## src/rtl/demux_scan_pkg.sv

```systemverilog
// Shared types and constants for the demux scan sequencer.
// Latency: n/a (declarations only).
// Backpressure: n/a.
package demux_scan_pkg;

  localparam int CHAN_W   = 3;
  localparam int NUM_CHAN = 8;
  localparam int CNT_W    = 4;

  typedef enum logic [1:0] {
    IDLE  = 2'd0,
    DRIVE = 2'd1,
    GAP   = 2'd2,
    DONE  = 2'd3
  } state_e;

endpackage

```

## src/rtl/demux_dwell_timer.sv

```systemverilog
// Loadable down-counter that times how long one channel is driven.
// Latency: load/decrement take effect on the next rising edge; zero flag is combinational from the count.
// Backpressure: none; saturates at zero when decremented with nothing left.
module demux_dwell_timer
  import demux_scan_pkg::*;
(
  input  logic             clk,
  input  logic             rst_n,
  input  logic             load_i,
  input  logic [CNT_W-1:0] load_val_i,
  input  logic             dec_i,
  output logic             zero_o
);

  logic [CNT_W-1:0] cnt_q;
  logic [CNT_W-1:0] cnt_d;

  // Load wins over decrement; never wrap below zero.
  always_comb begin
    cnt_d = cnt_q;
    if (load_i) begin
      cnt_d = load_val_i;
    end else if (dec_i && (cnt_q != '0)) begin
      cnt_d = cnt_q - 1'b1;
    end
  end

  // Count register.
  always_ff @(posedge clk or negedge rst_n) begin
    if (!rst_n) begin
      cnt_q <= '0;
    end else begin
      cnt_q <= cnt_d;
    end
  end

  assign zero_o = (cnt_q == '0);

endmodule

```

## src/rtl/demux_scan_ctrl.sv

```systemverilog
// Sequences one data bit onto a 1-to-8 demux, single channel or round-robin scan, with a blanking gap between channels.
// Latency: first channel driven the cycle after start is sampled; all outputs registered.
// Backpressure: start is only accepted in IDLE and is dropped (not queued) otherwise; abort ends an operation next edge.
module demux_scan_ctrl
  import demux_scan_pkg::*;
#(
  parameter int unsigned DWELL = 4
) (
  input  logic              clk,
  input  logic              rst_n,
  input  logic              start,
  input  logic              mode,
  input  logic [CHAN_W-1:0] addr,
  input  logic              data_in,
  input  logic              abort,
  output logic              I,
  output logic              S1,
  output logic              S2,
  output logic              S3,
  output logic [CHAN_W-1:0] chan,
  output logic              busy,
  output logic              done
);

  localparam logic [CNT_W-1:0]  DWELL_M1   = CNT_W'(DWELL - 1);
  localparam logic [CHAN_W-1:0] LAST_VISIT = CHAN_W'(NUM_CHAN - 1);

  state_e            state_q;
  logic              mode_q;
  logic              data_q;
  logic [CHAN_W-1:0] chan_q;
  logic [CHAN_W-1:0] visit_q;
  logic              i_q;
  logic              busy_q;
  logic              done_q;

  logic tmr_load;
  logic tmr_dec;
  logic tmr_zero;

  // Reload the dwell count when an operation launches and on every gap cycle.
  assign tmr_load = ((state_q == IDLE) && start) || ((state_q == GAP) && !abort);
  assign tmr_dec  = (state_q == DRIVE);

  demux_dwell_timer u_timer (
    .clk        (clk),
    .rst_n      (rst_n),
    .load_i     (tmr_load),
    .load_val_i (DWELL_M1),
    .dec_i      (tmr_dec),
    .zero_o     (tmr_zero)
  );

  // Sequencer FSM with registered outputs. The channel only advances on the
  // edge into GAP, where I is forced low, so selects never move under data.
  always_ff @(posedge clk or negedge rst_n) begin
    if (!rst_n) begin
      state_q <= IDLE;
      mode_q  <= 1'b0;
      data_q  <= 1'b0;
      chan_q  <= '0;
      visit_q <= '0;
      i_q     <= 1'b0;
      busy_q  <= 1'b0;
      done_q  <= 1'b0;
    end else begin
      i_q    <= 1'b0;
      busy_q <= 1'b0;
      done_q <= 1'b0;
      unique case (state_q)
        IDLE: begin
          if (start) begin
            mode_q  <= mode;
            data_q  <= data_in;
            chan_q  <= addr;
            visit_q <= '0;
            i_q     <= data_in;
            busy_q  <= 1'b1;
            state_q <= DRIVE;
          end
        end
        DRIVE: begin
          if (abort) begin
            done_q  <= 1'b1;
            state_q <= DONE;
          end else if (tmr_zero) begin
            if (mode_q || (visit_q == LAST_VISIT)) begin
              done_q  <= 1'b1;
              state_q <= DONE;
            end else begin
              chan_q  <= chan_q + 1'b1;
              visit_q <= visit_q + 1'b1;
              busy_q  <= 1'b1;
              state_q <= GAP;
            end
          end else begin
            i_q    <= data_q;
            busy_q <= 1'b1;
          end
        end
        GAP: begin
          if (abort) begin
            done_q  <= 1'b1;
            state_q <= DONE;
          end else begin
            i_q     <= data_q;
            busy_q  <= 1'b1;
            state_q <= DRIVE;
          end
        end
        DONE: begin
          state_q <= IDLE;
        end
        default: begin
          state_q <= IDLE;
        end
      endcase
    end
  end

  assign I    = i_q;
  assign S1   = chan_q[0];
  assign S2   = chan_q[1];
  assign S3   = chan_q[2];
  assign chan = chan_q;
  assign busy = busy_q;
  assign done = done_q;

endmodule

```

## config.mk

```make
export PLATFORM = asap7
export DESIGN_NAME = demux_scan_ctrl
export DESIGN_NICKNAME = d
export VERILOG_FILES = /design/src/rtl/demux_scan_pkg.sv /design/src/rtl/demux_dwell_timer.sv /design/src/rtl/demux_scan_ctrl.sv
export SDC_FILE = /design/constraint.sdc
export NUM_CORES = 1
export LEC_CHECK = 0
export BUFFER_PORTS_ARGS = -buffer_cell BUFx2_ASAP7_75t_R
export CAP_MARGIN = 10
export CORE_MARGIN = 2.5
export CORE_UTILIZATION = 60
export CORNER = TC
export CTS_BUF_LIST = BUFx8_ASAP7_75t_R
export CTS_CLUSTER_SIZE = 8
export DETAILED_ROUTE_END_ITERATION = 6
export PLACE_DENSITY = 0.91
export SKIP_CTS_REPAIR_TIMING = 1
export SLEW_MARGIN = 5
export SYNTH_ARGS = -nofsm -noshare
export SYNTH_HDL_FRONTEND = slang
export SYNTH_SLANG_ARGS = --single-unit
```

## constraint.sdc

```tcl
# times in ps, capacitances in fF
create_clock -name clk -period 630 [get_ports clk]
set_clock_uncertainty 5 [all_clocks]
set_input_delay 94.5 -clock clk [delete_from_list [all_inputs] [get_ports clk]]
set_output_delay 94.5 -clock clk [all_outputs]
set_load 0.5 [all_outputs]
```

== Word level (Yosys, flattened, before mapping) ==
Index checks and enable logic that the tools add are counted.

* Flip-flop bits (word level): 17
* Input bits: 9
* Output and inout port bits: 9
* Logic and storage cells: 69

* $add $sub $neg: 3
* Equal/unequal tests: 9
* Mux-type cells: 34
* Reductions and logical operators: 14

{| class="wikitable"
|+ Operator list
! kind !! number
|-
| 3-bit 2-to-1 mux || 8
|-
| 1-bit 2-to-1 mux || 14
|-
| 3-bit case mux with 2 select lines || 2
|-
| 2-bit 2-to-1 mux || 4
|-
| 4-bit 2-to-1 mux || 2
|-
| 2-bit inequality test, second input constant || 4
|-
| 2-bit case mux with 4 select lines || 1
|-
| 3-bit by 1-bit adder with 3-bit output, second input constant || 2
|-
| 1-bit case mux with 3 select lines || 2
|-
| 5-bit AND reduction || 1
|-
| 2-bit equality test, second input constant || 2
|-
| 4-bit logical NOT || 1
|-
| 2-bit AND reduction || 2
|-
| 2-bit nonzero test || 2
|-
| 4-bit nonzero test || 1
|-
| 4-bit by 1-bit subtractor with 4-bit output, second input constant || 1
|-
| 3-bit equality test, second input constant || 1
|-
| 1-bit logical AND || 3
|-
| 3-bit inequality test, second input constant || 1
|-
| 2-bit by 1-bit equality test with 1-bit output, second input constant || 1
|-
| 2-bit logical NOT || 1
|-
| 1-bit logical OR || 2
|-
| 1-bit case mux with 2 select lines || 1
|-
| 1-bit logical NOT || 1
|}

== Depth between registers and ports, before layout ==
Gate-level depths: netlist (run 1).

* Depth after elaboration: 6
* Depth in mapped cells: 5
* Mapped depth without buffers: 4

== Cells and area by module ==
A second synthesis (run 1) with hierarchy kept.

* Cells, all modules: 111
* Area, all modules: 15.309 µm²

{| class="wikitable"
|+ Modules (own cells, without submodules)
! module !! times used !! cells each !! area each (µm²) !! seq. area each (µm²)
|-
| demux_scan_ctrl || 1 || 85 || 11.577 || 4.928
|-
| demux_dwell_timer || 1 || 26 || 3.732 || 1.516
|}

== Worst setup path before layout (run 1) ==
No wires, ideal clock.

* Kind: input port to flip-flop
* Start: input port start
* End: register chan_q[1] (netlist: chan[1])
* Library setup time: 18.7 ps
* Arrival time: 221.6 ps
* Required time: 606.3 ps
* Setup slack: 384.7 ps
* Cell stages on the path: 5
* Buffers on the path: 1
* Cell sequence: AND3x1 -> BUFx6f -> AO31x2 -> AO21x1 -> AO21x2

* Longest elaborated chain between the ends: 2

{| class="wikitable"
|+ RTL lines
! item !! line !! RTL
|-
| start: declaration || demux_scan_ctrl.sv:11 || <nowiki>input logic start,</nowiki>
|-
| 2-bit inequality test (no line) || - ||
|-
| 5-bit AND reduction (no line) || - ||
|-
| end signal: assignment || demux_scan_ctrl.sv:75 || <nowiki>chan_q <= addr;</nowiki>
|-
| end signal: assignment || demux_scan_ctrl.sv:91 || <nowiki>chan_q <= chan_q + 1'b1;</nowiki>
|-
| end: declaration || demux_scan_ctrl.sv:31 || <nowiki>logic [CHAN_W-1:0] chan_q;</nowiki>
|}

Every way passes these cells.
A chain may end at the register's enable or synchronous reset.

== Final worst setup path (run 1) ==
* Start: register chan_q[0] (netlist: chan[0])
* End: output port chan[0]

{| class="wikitable"
|+ RTL lines
! item !! line !! RTL
|-
| end: declaration || demux_scan_ctrl.sv:20 || <nowiki>output logic [CHAN_W-1:0] chan,</nowiki>
|}

No word-level cell between the ends.

==> flow_metrics.tcl, run 1 <==
set metrics [dict create \
    status "finished clean" \
    seq_area_frac_synth_pct 43.2 \
    grt_pass1_wl_um 489 \
    fillCellCount 104 \
    cts_buffers 3 \
    drive_gt1_share_pct 32.6 \
    p_total_mw 0.186 \
    clock_latency_ps 44 \
    io_buffers 17 \
    period_share_pct 43.7 \
    power.leakage_nw 11.0 \
    clock-sinks 17 \
    netlist_instances 107 \
    path_clk_slew_ps 14 \
    rrSetupSlack_ps 357 \
    peakVddDrop_mv 4.54 \
    dieArea_um2 99.7 \
    timing.rr.start "state_q[0]" \
    drc_errors 0 \
    root_buffer "BUFx8" \
    area_growth_pct 19.1 \
    htree_levels 1 \
    end_kind "output pin" \
    viasPerCell 6.37 \
    io_pins 18 \
    hpwl_um 234 \
    stdcell_area_um2 17.8 \
    maxCapViolCount 0 \
    ys_ff_latch 17 \
    clock.fmax_mhz 3630 \
    final_common_cell "INVx1" \
    crit_path_max_fanout 5 \
    critPathArrivalTime_ps 176 \
    route.detailed.wl_per_inst_um 1.78 \
    netlist_area_um2 14.9 \
    timing_worst_setup_path_type "reg -> out" \
    ant_nets 0 \
    dp.cells 168 \
    synth_cell_types 29 \
    drt_first_pass_iters 4 \
    final_util_pct 78.7 \
    ys.warnings.count 1 \
    p_per_area_nw_per_um2 10500 \
    fin_cells 172 \
    required_ps 531 \
    relSlewSlack_pct 75.9 \
    antenna_cells 0 \
    core_area_um2 22.6 \
    gr-total-overflow 0 \
    hp-class "in -> async" \
    drt_iter0_markers 52 \
    grt_pass1_vias 1029 \
    dpl_cell_area_um2 17.2 \
    grtUsageTotal_pct 3.75 \
    setup_viol 0 \
    gp_congestion 0.457 \
    cts_tree "built" \
    finalCriticalPeriod_ps 275 \
    chipHeight_um 9.99 \
    slew_violations 0 \
    rsz0062_at_grt "false" \
    tns_ps 0 \
    r2r.worst_path.cells 4 \
    grt_start_max_net_pins 18 \
    cp-start-kind "register" \
    finalHoldViolations 0 \
    r2r_end "chan[1]" \
    vias 1096 \
    layout_common_cells "18 x INVx1, 17 x DFFASRHQNx1, 17 x TIEHIx1, 17 x BUFx2, 8 x AO21x1" \
    nNetsFinal 148 \
    tightest_slew_ps 77.1 \
    wirelength_um 307 \
    syn_area_per_cell_um2 0.139 \
    die_x_um 9.99 \
    cts.path.max_buffers 2 \
    start_util_pct 66.1 \
    rows 17 \
]
-- cells in the mapped netlist --
cell,n,area share (%)
XOR2x2,1,1.1
NOR3x1,2,2.2
OR3x1,6,3.5
AO32x1,1,0.78
BUFx2,3,1.5
AND4x2,1,0.78
AOI21x1,1,0.78
OR5x2,1,0.88
AOI211x1,2,2.3
DFFASRHQNx1,17,43
TIEHIx1,1,0.29
BUFx6f,3,2.9
OR3x2,1,0.68
AO221x2,1,1.1
OA21x2,5,3.4
OA31x2,1,1.5
AND2x2,5,2.9
AND5x1,2,1.6
NOR2x1,6,3.5
OA211x2,1,0.78
AND4x1,5,3.4
OR2x2,2,1.2
XNOR2x2,1,1.1
AO21x2,4,2.7
NAND2x1,3,1.8
AND3x1,5,2.9
INVx1,17,5.0
AO31x2,1,1.6
AO21x1,8,4.7
-- critical path: stages, from the launching register on --
cell and delay [ps]:
DFFASRHQNx1 80, INVx1 27, BUFx2 24
-- routing by layer --
layer | GRT usage, % | routed length, µm | part of all wire (%) | vias to the layer above
M7 | 0 | 0 | 0 | -
M6 | 0 | 0 | 0 | 0
M5 | 1.31 | 14 | 4.6 | 0
M4 | 1.42 | 30 | 9.8 | 16
M3 | 7.71 | 157 | 51 | 71
M2 | 7.71 | 104 | 34 | 599
M1 | - | - | - | 410
-- where the power goes --
group | total, mW | internal (mW) | leakage, nW | switching, mW
Clock | 0.0267 | 0.0165 | 0.742 | 0.0102
Combinational | 0.0921 | 0.0489 | 7.43 | 0.0432
Sequential | 0.0675 | 0.0493 | 2.86 | 0.0182
-- kinds of logic after synthesis --
family | share of synthesized area, %
XOR/XNOR | 2.15
AND/OR/NAND/NOR | 25.3
buffers and inverters | 9.38
flip-flops | 43.2
AO/OA/AOI/OAI | 19.6
other | 0.293
-- sequential cells by signal, summed over array words and instances, names as in the netlist --
| signal | flops |
|---|---|
| done | 1 |
| data_q | 1 |
| I | 1 |
| chan | 3 |
| state_q | 2 |
| mode_q | 1 |
| visit_q | 3 |
| u_timer.cnt_q | 4 |
| busy | 1 |
-- layout make-up --
cell class                      count  area [µm²]  area share [%]
Inverter                           17       0.744            4.19
Clock inverter                      1      0.0437           0.246
Clock buffer                        3       0.525            2.96
Tap cell                           34       0.991            5.58
Multi-Input combinational cell     66        7.03            39.6
Sequential cell                    17        6.44            36.3
Tie cell                           17       0.744            4.19
Timing Repair Buffer               17        1.24            6.98
-- how the worst max path moves through the flow --
stage,slack [ps],cells after the start,endpoint,startpoint
floorplan,385,5,chan[1],start
global placement,347,5,chan[1],start
detailed placement,343,5,chan[2],start
CTS,356,2,chan[0],chan[0]
global route,352,4,chan[2],state_q[0]
finish,355,2,chan[0],chan[0]
-- through the flow --
step / setup slack (ps) / hold WS (ps)
2_1_floorplan: 385 / 53.1
3_3_place_gp: 347 / 55.3
3_5_place_dp: 343 / 56.5
4_1_cts: 356 / 53.2
5_1_grt: 352 / 54.0
6_report: 355 / 51.7
Note: power is estimated with default switching activity, not from simulation.
==> run 2: changes to the inputs <==
Settings changed: CORE_UTILIZATION 60 to 52, PLACE_DENSITY 0.91 to 0.84.
Clock period 630 ps to 239 ps, I/O delays scaled along.
==> run 2 against run 1 <==
Compared with the run above:
- non-clock buffer count grew 12
- total power grew to 2.8 times the previous value
- via count is 0.46% higher
- setup slack lost 350 ps
- die area grew 7.5%
==> flow_metrics.tcl, run 2 (synthesized netlist as in run 1, its figures left out) <==
set metrics [dict create \
    largest-register "u_timer.cnt_q" \
    critPathArrivalTime_ps 253 \
    status "finished clean" \
    grt_pass1_vias 1070 \
    start_util_pct 54.9 \
    wirelength_um 306 \
    fin_hold_ws_ps 7.96 \
    core_area_um2 27.1 \
    end_kind "register" \
    crit_path_max_fanout 17 \
    io_pins 18 \
    slew_violations 0 \
    nNetsFinal 160 \
    relSlewSlack_pct 76.4 \
    wl_m3_um 147 \
    finalHoldViolations 0 \
    intPower_mw 0.326 \
    route.detailed.wl_per_inst_um 1.63 \
    crit_chain "INVx1 > AND2x2 > AND5x1 > AO21x2" \
    tns_ps 0 \
    viasPerCell 5.86 \
    p_seq_share_pct 31.2 \
    multi_input_area_um2 7.03 \
    rows 19 \
    root_buffer "BUFx8" \
    tightest_slew_ps 75.4 \
    fin_cells 188 \
    required_ps 262 \
    drc_errors 0 \
    cts_tree "built" \
    final_util_pct 69.7 \
    period_share_pct 96.4 \
    drt_first_pass_iters 2 \
    ant_nets 0 \
    largest_register_ffs 4 \
    cpPeakStageDelay_ps 73 \
    vias 1101 \
    hpwl_um 241 \
    dieArea_um2 107 \
    grtUsageTotal_pct 3.58 \
    die_x_um 10.4 \
    setup_viol 0 \
    gp_congestion 0.478 \
    antenna_cells 0 \
    fillCellCount 139 \
    cts_buffers 3 \
    swShare_pct 37.2 \
    finalCriticalPeriod_ps 230 \
    peakVddDrop_mv 13.3 \
    path_clk_slew_ps 14 \
    p_per_area_nw_per_um2 27400 \
    power.leakage_nw 12.6 \
    clock_latency_ps 44 \
    setup_slack_ps 8.54 \
    gr-total-overflow 0 \
    grt_start_max_net_pins 18 \
    chipHeight_um 10.4 \
    cpMaxStageDelayCell "DFFASRHQNx1" \
    htree_levels 1 \
    grt_pass1_wl_um 497 \
    p_sw_mw 0.193 \
    pre_cts_ws_ps 11.4 \
    cp-start-kind "register" \
    route.m4.wl_um 25 \
    io_buffers 17 \
    rsz0062_at_grt "false" \
    seq_area_um2 6.44 \
    hp-class "in -> reg" \
    layout_common_cells "18 x INVx1, 18 x BUFx2, 17 x DFFASRHQNx1, 17 x TIEHIx1, 11 x BUFx3" \
    p_clk_share_pct 13.8 \
    maxCapViolCount 0 \
    power_frac_comb_pct 55.0 \
    drive_gt1_share_pct 38.0 \
    drt_iter0_markers 23 \
    dp.cells 183 \
    m2Wirelength_um 114 \
    area_growth_pct 26.8 \
    timing_worst_setup_path_type "reg -> reg" \
    clock.fmax_mhz 4340 \
    clock-sinks 17 \
    cts.path.max_buffers 2 \
]
-- run 2: changes by cell type in the layout (fill, tap and decap cells not counted), sizes merged --
cell,delta
BUF,+12
-- run 2: metal layers --
metal | GRT usage, % | vias up | part of all wire [%]
M5 | 1.97 | 0 | 5.9
M3 | 6.85 | 58 | 48
M7 | 0 | - | 0
M2 | 7.33 | 592 | 37
M6 | 0 | 0 | 0
M1 | - | 434 | -
M4 | 1.36 | 17 | 8.2
-- run 2: worst max-delay path: cells and delay by family, from the launching register on --
family,cells,cell delay [ps]
buffers and inverters,1,20
AO/OA/AOI/OAI,1,18
flip-flops,1,73
AND/OR/NAND/NOR,2,95
-- run 2: power groups by stage --
stage / sequential [mW] / combinational (mW) / clock (mW)
global route: 0.165 / 0.299 / 0.0764
finish: 0.162 / 0.285 / 0.0715
detailed placement: 0.164 / 0.285 / 0
floorplan: 0.168 / 0.224 / 0
global placement: 0.162 / 0.282 / 0
CTS: 0.162 / 0.287 / 0.0724
-- run 2: metrics by stage --
stage                     cell area, µm²  power, mW
after floorplan                     15.6      0.392
after global placement              18.3      0.444
after detailed placement            18.3      0.449
after CTS                           18.8      0.521
after global routing                18.9      0.541
final                               18.9      0.519
-- run 2: worst paths after layout --
kind	end	from	slack, ps	cells after the start
worst max-delay path	visit_q[2]	state_q[0]	9	4
worst min-delay path	I	data_in	8	2
worst max register to register	visit_q[2]	state_q[0]	9	4
worst min register to register	data_q	data_q	68	2
max in group asynchronous	state_q[1]	rst_n	201	2
min in group asynchronous	chan[0]	rst_n	9	2
-- run 2: layout make-up --
cell class / count / area share [%]
multi-input combinational: 66 / 37.2
sequential: 17 / 34.1
timing repair buffer: 29 / 12.0
tap: 38 / 5.86
inverter: 17 / 3.93
tie: 17 / 3.93
clock buffer: 3 / 2.78
clock inverter: 1 / 0.231
==> run 3: changes to the inputs <==
Settings changed: CELL_PAD_IN_SITES_DETAIL_PLACEMENT from default to 0, CELL_PAD_IN_SITES_GLOBAL_PLACEMENT from default to 1, CORE_UTILIZATION 52 to 42, PLACE_DENSITY 0.84 to 0.83.
==> run 3 against run 2 <==
Compared with the run above:
- register-to-register slack about the same
- combinational power about the same
- first-iteration DRC count fell by 22%
- via count is 1.2% lower
- clock power is 1% lower
- final area grew 0.15%
- count of clock-buffer cells in the layout unchanged
- die area increased by 12%
==> flow_metrics.tcl, run 3 (synthesized netlist as in run 1, its figures left out) <==
set metrics [dict create \
    required_ps 261 \
    grtUsageTotal_pct 3.09 \
    hold_start "data_in" \
    cts.path.max_buffers 2 \
    wl_m3_um 152 \
    rsz0062_at_grt "false" \
    cp-start-kind "register" \
    vias 1088 \
    largest-register "u_timer.cnt_q" \
    hold_depth 2 \
    drt_iter0_markers 18 \
    critPathArrivalTime_ps 254 \
    timing.rr.start "state_q[0]" \
    drt_first_pass_iters 2 \
    start_util_pct 44.7 \
    gp_congestion 0.472 \
    fillCellCount 189 \
    p_clk_share_pct 13.7 \
    rrSetupSlack_ps 8 \
    drive_gt1_share_pct 37.6 \
    path_clk_slew_ps 14 \
    finalCriticalPeriod_ps 231 \
    r2r.worst_path.cells 4 \
    power_frac_comb_pct 54.9 \
    intPower_mw 0.324 \
    clock-sinks 17 \
    crit_chain "INVx1 > AND2x2 > AND5x1 > OR3x2" \
    end_kind "register" \
    timing_worst_setup_path_type "reg -> reg" \
    viasPerCell 5.70 \
    period_share_pct 96.8 \
    clock.fmax_mhz 4320 \
    root_buffer "BUFx8" \
    fin_hold_ws_ps 8.24 \
    area_growth_pct 27.0 \
    maxCapViolCount 0 \
    hpwl_um 246 \
    m2Wirelength_um 109 \
    finalHoldViolations 0 \
    ant_nets 0 \
    pre_cts_ws_ps 12.5 \
    status "finished clean" \
    clock_latency_ps 44 \
    setup_slack_ps 7.72 \
    route.m4.wl_um 19 \
    setup_viol 0 \
    p_per_area_nw_per_um2 27200 \
    nNetsFinal 159 \
    worst-path-buf-inv 1 \
    hp-class "in -> reg" \
    cts_buffers 3 \
    p_sw_mw 0.191 \
    largest_register_ffs 4 \
    chipHeight_um 11.0 \
    wirelength_um 300 \
    peakVddDrop_mv 15.5 \
    r2r_end "visit_q[1]" \
    relSlewSlack_pct 76.4 \
    io_pins 18 \
    grt_pass1_vias 1110 \
    tightest_slew_ps 75.4 \
    cpMaxStageDelayCell "DFFASRHQNx1" \
    grt_start_max_net_pins 18 \
    fin_cells 191 \
    core_area_um2 33.4 \
    dieArea_um2 120 \
    htree_levels 1 \
    cts_tree "built" \
    swShare_pct 37.1 \
    power.leakage_nw 12.4 \
    grt_pass1_wl_um 487 \
    crit_path_max_fanout 17 \
    gr-total-overflow 0 \
    antenna_cells 0 \
    cp_top_family "simple AND/OR/NAND/NOR gates" \
    p_seq_share_pct 31.3 \
    drc_errors 0 \
    die_x_um 11.0 \
    routed.top_layer "M5" \
    slew_violations 0 \
    cpPeakStageDelay_ps 73 \
    io_buffers 17 \
    dp.cells 186 \
    layout_common_cells "18 x INVx1, 18 x BUFx2, 17 x DFFASRHQNx1, 17 x TIEHIx1, 10 x BUFx3" \
    route.detailed.wl_per_inst_um 1.57 \
    rows 21 \
    tns_ps 0 \
    whs_endpoint "I" \
]
run 3: cell count changes in the layout (fill, tap and decap cells not counted):
cell / delta
BUFx3: -1
run 3: per-layer routing:
metal / vias to the layer above / GRT usage [%]
M7: - / 0
M6: 0 / 0
M5: 0 / 1.85
M4: 12 / 0.727
M3: 50 / 6.43
M2: 594 / 6.02
M1: 432 / -
run 3: metrics by stage:
step | power, mW | utilization (%) | instance area [µm²]
4_1_cts | 0.519 | 56.5 | 18.9
5_1_grt | 0.538 | 56.7 | 18.9
6_report | 0.515 | 56.7 | 18.9
3_5_place_dp | 0.448 | 54.8 | 18.3
3_3_place_gp | 0.444 | 54.8 | 18.3
2_1_floorplan | 0.392 | - | 15.6
run 3: layout make-up:
class	count	area, µm²	share of cell area, %
well taps	42	1.22	6.47
repair buffers	28	2.19	11.5
tie cells	17	0.744	3.93
clock buffers	3	0.525	2.77
clock inverters	1	0.0437	0.231
inverters	17	0.744	3.93
flip-flops and latches	17	6.44	34.0
multi-input cells	66	7.03	37.1
run 3: power groups by stage:
stage               Combinational [mW]  Clock (mW)  Sequential (mW)
floorplan                        0.224           0            0.168
global placement                 0.282           0            0.162
detailed placement               0.284           0            0.164
CTS                              0.286      0.0716            0.162
global route                     0.300      0.0740            0.164
finish                           0.283      0.0706            0.161
run 3: worst max-delay path by stage:
stage / startpoint / end / cells past startpoint
after global routing: state_q[0] / visit_q[2] / 4
after global placement: state_q[0] / visit_q[2] / 4
final: state_q[0] / visit_q[1] / 4
after detailed placement: state_q[0] / visit_q[2] / 4
after floorplan: state_q[0] / chan[1] / 5
after CTS: state_q[0] / visit_q[1] / 4
